<file path="src/rtl/ps2_keys.sv">
// ps2_keys
// Receives PS/2 keyboard frames and turns four keys into level outputs.
// The raw PS/2 lines are synchronised and the clock is glitch filtered.
// Each falling edge of the filtered clock is a sample event. A frame FSM
// assembles start, data, parity and stop bits. A scan-code decoder then
// tracks the E0/F0 prefixes and drives the key outputs.
//
// Ports
//   i_clk        system clock, all state lives in this domain
//   i_rst_n      asynchronous active-low reset
//   i_ps2_clk    raw PS/2 clock (asynchronous)
//   i_ps2_data   raw PS/2 data (asynchronous)
//   o_up         high while Up-arrow (E0 75) is held
//   o_down       high while Down-arrow (E0 72) is held
//   o_space      high while Space (29) is held
//   o_enter      high while Enter (5A, non-extended) is held
//   o_byte_out   last correctly received scan-code byte
//   o_byte_valid one-cycle pulse when o_byte_out is updated
//   o_frame_err  one-cycle pulse on parity, start/stop or timeout error
module ps2_keys #(
    parameter int FILTER_LEN     = 8,
    parameter int TIMEOUT_CYCLES = 100000
) (
    input  logic       i_clk,
    input  logic       i_rst_n,
    input  logic       i_ps2_clk,
    input  logic       i_ps2_data,
    output logic       o_up,
    output logic       o_down,
    output logic       o_space,
    output logic       o_enter,
    output logic [7:0] o_byte_out,
    output logic       o_byte_valid,
    output logic       o_frame_err
);

    localparam int FW = (FILTER_LEN > 1) ? $clog2(FILTER_LEN) : 1;
    localparam int TW = $clog2(TIMEOUT_CYCLES + 1);

    typedef enum logic [1:0] {IDLE, DATA, PARITY, STOP} FrameState;

    logic [1:0]    r_clkSync;
    logic [1:0]    r_dataSync;
    logic          r_filtClk;
    logic [FW-1:0] r_filtCnt;
    logic          r_sample;
    logic          r_sampleData;
    FrameState     r_state;
    FrameState     w_stateNext;
    logic [2:0]    r_bitCnt;
    logic [7:0]    r_shift;
    logic          r_parity;
    logic [TW-1:0] r_toCnt;
    logic          w_timeout;
    logic          w_frameOk;
    logic          w_frameBad;
    logic [7:0]    r_byteOut;
    logic          r_byteValid;
    logic          r_frameErr;
    logic          r_ext;
    logic          r_brk;
    logic          r_up;
    logic          r_down;
    logic          r_space;
    logic          r_enter;

    // Two-flop synchronisers; they reset to 1 because an idle PS/2 bus is high.
    always_ff @(posedge i_clk or negedge i_rst_n) begin
        if (!i_rst_n) begin
            r_clkSync  <= 2'b11;
            r_dataSync <= 2'b11;
        end else begin
            r_clkSync  <= {r_clkSync[0], i_ps2_clk};
            r_dataSync <= {r_dataSync[0], i_ps2_data};
        end
    end

    // Clock filter: the filtered clock follows only after FILTER_LEN
    // consecutive differing samples. Any agreeing sample restarts the run.
    // The data line is captured on the same cycle the filtered clock falls.
    // That cycle is the one-cycle sample event.
    always_ff @(posedge i_clk or negedge i_rst_n) begin
        if (!i_rst_n) begin
            r_filtClk    <= 1'b1;
            r_filtCnt    <= '0;
            r_sample     <= 1'b0;
            r_sampleData <= 1'b1;
        end else begin
            r_sample <= 1'b0;
            if (r_clkSync[1] == r_filtClk) begin
                r_filtCnt <= '0;
            end else if (r_filtCnt == FW'(FILTER_LEN - 1)) begin
                r_filtClk    <= r_clkSync[1];
                r_filtCnt    <= '0;
                r_sample     <= ~r_clkSync[1];
                r_sampleData <= r_dataSync[1];
            end else begin
                r_filtCnt <= r_filtCnt + FW'(1);
            end
        end
    end

    // The timeout fires only when no sample event arrives on the same cycle.
    assign w_timeout = (r_state != IDLE) && !r_sample &&
                       (r_toCnt == TW'(TIMEOUT_CYCLES - 1));

    // Frame FSM next-state. A good frame needs a 1 stop bit and an odd
    // number of ones across the data and parity bits.
    always_comb begin
        w_stateNext = r_state;
        w_frameOk   = 1'b0;
        w_frameBad  = 1'b0;
        if (w_timeout) begin
            w_stateNext = IDLE;
        end else if (r_sample) begin
            case (r_state)
                IDLE: begin
                    if (!r_sampleData) w_stateNext = DATA;
                end
                DATA: begin
                    if (r_bitCnt == 3'd7) w_stateNext = PARITY;
                end
                PARITY: begin
                    w_stateNext = STOP;
                end
                STOP: begin
                    w_stateNext = IDLE;
                    if (r_sampleData && (^{r_shift, r_parity})) w_frameOk = 1'b1;
                    else                                        w_frameBad = 1'b1;
                end
                default: w_stateNext = IDLE;
            endcase
        end
    end

    // Frame datapath: the shifter fills from the MSB side, so the LSB sent
    // first ends up in bit 0. Result pulses appear the cycle after the stop bit.
    always_ff @(posedge i_clk or negedge i_rst_n) begin
        if (!i_rst_n) begin
            r_state     <= IDLE;
            r_bitCnt    <= '0;
            r_shift     <= '0;
            r_parity    <= 1'b0;
            r_toCnt     <= '0;
            r_byteOut   <= '0;
            r_byteValid <= 1'b0;
            r_frameErr  <= 1'b0;
        end else begin
            r_state <= w_stateNext;
            if (r_sample && !w_timeout) begin
                case (r_state)
                    IDLE:   r_bitCnt <= '0;
                    DATA: begin
                        r_shift  <= {r_sampleData, r_shift[7:1]};
                        r_bitCnt <= r_bitCnt + 3'd1;
                    end
                    PARITY: r_parity <= r_sampleData;
                    default: ;
                endcase
            end
            if (r_state == IDLE || r_sample || w_timeout) r_toCnt <= '0;
            else                                          r_toCnt <= r_toCnt + TW'(1);
            r_byteValid <= w_frameOk;
            r_frameErr  <= w_frameBad | w_timeout;
            if (w_frameOk) r_byteOut <= r_shift;
        end
    end

    // Scan-code decoder: prefixes accumulate until a non-prefix byte uses them.
    // A frame error forgets the prefixes but leaves the keys as they are.
    always_ff @(posedge i_clk or negedge i_rst_n) begin
        if (!i_rst_n) begin
            r_ext   <= 1'b0;
            r_brk   <= 1'b0;
            r_up    <= 1'b0;
            r_down  <= 1'b0;
            r_space <= 1'b0;
            r_enter <= 1'b0;
        end else if (r_frameErr) begin
            r_ext <= 1'b0;
            r_brk <= 1'b0;
        end else if (r_byteValid) begin
            if (r_byteOut == 8'hE0) begin
                r_ext <= 1'b1;
            end else if (r_byteOut == 8'hF0) begin
                r_brk <= 1'b1;
            end else begin
                case ({r_ext, r_byteOut})
                    9'h175:  r_up    <= ~r_brk;
                    9'h172:  r_down  <= ~r_brk;
                    9'h029:  r_space <= ~r_brk;
                    9'h05A:  r_enter <= ~r_brk;
                    default: ;
                endcase
                r_ext <= 1'b0;
                r_brk <= 1'b0;
            end
        end
    end

    assign o_up         = r_up;
    assign o_down       = r_down;
    assign o_space      = r_space;
    assign o_enter      = r_enter;
    assign o_byte_out   = r_byteOut;
    assign o_byte_valid = r_byteValid;
    assign o_frame_err  = r_frameErr;

endmodule

</file>
<file path="config.mk">
export PLATFORM = asap7
export DESIGN_NAME = ps2_keys
export DESIGN_NICKNAME = d
export VERILOG_FILES = /design/src/rtl/ps2_keys.sv
export SDC_FILE = /design/constraint.sdc
export NUM_CORES = 1
export LEC_CHECK = 0
export BUFFER_PORTS_ARGS = -buffer_cell BUFx3_ASAP7_75t_R
export CAP_MARGIN = 20
export CORE_AREA = 0.8 0.8 9.9 10.1
export CORNER = TC
export CTS_BUF_LIST = BUFx4_ASAP7_75t_R BUFx8_ASAP7_75t_R BUFx16f_ASAP7_75t_R
export CTS_CLUSTER_DIAMETER = 25
export CTS_CLUSTER_SIZE = 40
export DETAILED_ROUTE_END_ITERATION = 8
export DIE_AREA = 0 0 10.7 10.9
export GPL_ROUTABILITY_DRIVEN = 1
export PLACE_DENSITY = 0.77
export SLEW_MARGIN = 20
export SYNTH_ARGS = -nofsm -noshare
export SYNTH_HDL_FRONTEND = slang
export SYNTH_SLANG_ARGS = --single-unit
export TNS_END_PERCENT = 50
</file>
<file path="constraint.sdc">
# times in ps, capacitances in fF
create_clock -name i_clk -period 350 [get_ports i_clk]
set_clock_uncertainty 10 [all_clocks]
set_input_delay 70 -clock i_clk [delete_from_list [all_inputs] [get_ports i_clk]]
set_output_delay 70 -clock i_clk [all_outputs]
set_load 1 [all_outputs]
</file>
==> impl_metrics.tcl <==
set metrics [dict create \
    yosysUniqueCellTypes 23 \
    worstReg2RegEnd "r_toCnt[1]" \
    worst_slack_ps 11.83 \
    dp_cells 398 \
    multi_input_area_um2 16.32 \
    via_per_inst 6.026 \
    num-fill-cells 429 \
    clk_latency_ps 61 \
    crit_required_ps 399 \
    cts.path.max_buffers 2 \
    final-hold-violation-count 0 \
    final_nets 347 \
    clockPowerShare_pct 47.0 \
    gp_congestion 0.5460 \
    drt_pre_antenna_iters 2 \
    cts.clk_slew.worst_paths_ps 22 \
    area_growth_pct 21.20 \
    power_w 0.0002992 \
    worstSetupStartpointType "register" \
    finalMaxSlewViolations 0 \
    portBuffers 17 \
    p_per_area_mw_per_mm2 6231 \
    layout_min_cycle_time_ps 338.2 \
    io_pins 18 \
    drc 0 \
    p_sw_w 0.0001010 \
    path_cells "OR5x1, BUFx3, OR5x1, INVx1, AND3x1, NOR2x1, BUFx6f, AND2x2" \
    die_h_um 10.90 \
    diodes 0 \
    place_area_um2 46.26 \
    dr.max_layer_used "M5" \
    m2Wirelength_um 222 \
    pwr-share-comb_pct 10.4 \
    fin_area_um2 48.01 \
    start_util_pct 47.57 \
    cap_viol_max_count 0 \
    worstRegToRegCells 8 \
    grt_max_degree 43 \
    dp_worst_setup_slack_ps 13.57 \
    arrival_ps 387 \
    ant_nets 0 \
    dieArea_um2 116.6 \
    rsz0062_at_grt "no" \
    syn_inst 250 \
    worst-slew-pin-transition_ps 133.0 \
    avgRoutedWirePerCell_um 1.457 \
    cts.sinks 57 \
    p_leak_nw 35.99 \
    crit_buf_inv 3 \
    cts_buffers 9 \
    critPathMaxFanout 11 \
    register_area_um2 21.61 \
    avgSynthCellArea_um2 0.1585 \
    critical-path-slowest-cell "DFFASRHQNx1" \
    power_frac_seq_pct 42.6 \
    drive_gt1_share_pct 27.01 \
    grt_pass1_wl_um 1048 \
    syn_area_um2 39.61 \
    relSlewSlack_pct 58.43 \
    cts_resized 0 \
    switching_share_pct 33.76 \
    internal_power_w 0.0001981 \
    wl_m4_um 53 \
    finalCritPeriodShare_pct 96.62 \
    core_area_um2 83.28 \
    r2r_start "r_toCnt[2]" \
    wl_m3_um 319 \
    cts_max_level 3 \
    cp_common_cell "OR5x1" \
    fin_tns_setup_ps 0 \
    slowest_delay_ps 73 \
    crit_type "reg2reg" \
    grt_overflow 0 \
    ir_worst_vdd_mv 1.730 \
    outcome "finished, final reports clean" \
    cts-root-buf "BUFx4" \
    fmax_mhz 2957 \
    vias 2507 \
    yosys_warnings 1 \
    critical-path-top-delay-family "simple AND/OR/NAND/NOR gates" \
    fin_cells 416 \
    cts_tree "done" \
    first_global_vias 2416 \
    yosysSeqAreaShare_pct 54.55 \
    row_count 34 \
    die_w_um 10.70 \
    crit_path_end_kind "register" \
    first_iter_violations 60 \
    setup_violations 0 \
    synth_seq_cells 57 \
    dpl.hpwl_um 452.4 \
    grt_use_total_pct 6.944 \
    wl_um 606 \
    hold_class "in2async" \
    reg2reg_slack_ps 12 \
]
metrics by stage:
stage                     util (%)  hold slack, ps
after floorplan                  -           33.33
after global placement       55.55           38.64
after detailed placement     55.55           37.97
after CTS                    57.65           12.97
after global routing         57.65           10.59
final                        57.65           11.65
per-layer routing:
layer	vias to the layer above	track usage (%)
M1	976	-
M2	1403	15.28
M3	114	14.11
M4	14	2.092
M5	0	2.540
M6	0	0
M7	-	0
layout by cell type (no fill, tap or decap), types with 4 or more instances in the layout:
cell,netlist,routed
AND2x2,5,5
AND3x1,25,25
AND4x1,5,5
AOI21x1,17,17
BUFx3,1,28
BUFx4,0,9
DFFASRHQNx1,57,57
INVx1,29,29
NAND2x1,18,18
NOR2x1,12,12
OA211x2,4,4
OA21x2,18,18
OAI21x1,7,7
OR2x2,6,6
OR3x1,12,12
OR4x1,7,7
OR5x1,4,4
TIEHIx1,1,57
XNOR2x2,8,8
XOR2x2,5,5
cell usage after synthesis, drive strengths merged:
library cell,count,share of area (%)
TIEHI,1,0.11
AND2,6,1.5
OA211,4,1.2
OR3,12,2.6
AO21,2,0.44
OA21,18,4.6
OAI21,7,2.1
NOR2,12,2.6
AND4,5,1.3
XNOR2,8,3.2
NAND2,18,4.0
XOR2,5,2.0
AND3,25,5.5
OR2,6,1.3
DFFASRHQN,57,55
OR4,7,1.8
BUF,5,0.96
OR5,4,1.2
OAI22,2,0.74
AOI21,17,5.0
INV,29,3.2
cells by family (layout without fill, tap and decap cells):
logic type | after synthesis | in the layout | synth area share [%]
and+or+nand+nor | 95 | 95 | 21.86
DFF | 57 | 57 | 54.55
AOI/OAI and AO/OA | 50 | 50 | 14.06
buffers and inverters | 34 | 76 | 4.159
xor gates and xnor gates | 13 | 13 | 5.263
other | 1 | 57 | 0.1104
power by group through the flow:
stage | Combinational [W] | Sequential (W) | Clock [W]
after floorplan | 0.0000237 | 0.000130 | 0
after global placement | 0.0000304 | 0.000131 | 0
after detailed placement | 0.0000307 | 0.000131 | 0
after CTS | 0.0000311 | 0.000127 | 0.000143
after global routing | 0.0000332 | 0.000128 | 0.000149
final | 0.0000311 | 0.000127 | 0.000141
registers in the layout, summed over array words and instances, names as in the netlist:
register      flops
o_space           1
o_enter           1
r_sampleData      1
r_sample          1
o_frame_err       1
r_dataSync        2
r_filtCnt         3
r_ext             1
r_clkSync         2
r_bitCnt          3
o_up              1
r_shift           8
r_filtClk         1
o_byte_out        8
r_state           2
r_parity          1
o_byte_valid      1
o_down            1
r_brk             1
r_toCnt          17
cell type report:
class | instances | share of cell area [%]
Clock inverter | 6 | 1.063
Tie cell | 57 | 5.193
Sequential cell | 57 | 45.00
Inverter | 29 | 2.642
Clock buffer | 10 | 2.278
Tap cell | 68 | 4.130
Multi-Input combinational cell | 158 | 33.98
Timing Repair Buffer | 31 | 5.709
worst max-delay path by stage:
stage          startpoint     endpoint  slack [ps]  depth (start not counted)
3_5_place_dp   r_toCnt[2]   r_toCnt[1]          14                          8
5_1_grt        r_toCnt[2]   r_toCnt[1]           2                          8
6_report       r_toCnt[2]   r_toCnt[1]          12                          8
2_1_floorplan  r_toCnt[1]  r_toCnt[14]         -24                          7
3_3_place_gp   r_toCnt[2]   r_toCnt[1]          22                          8
4_1_cts        r_toCnt[2]   r_toCnt[1]          13                          8
timing repair:
action                    4_1_cts  5_1_grt
hold endpoints to repair        2        0
setup buffers                   0        0
hold buffers                    2        0
(Power assumes the default switching activity.)
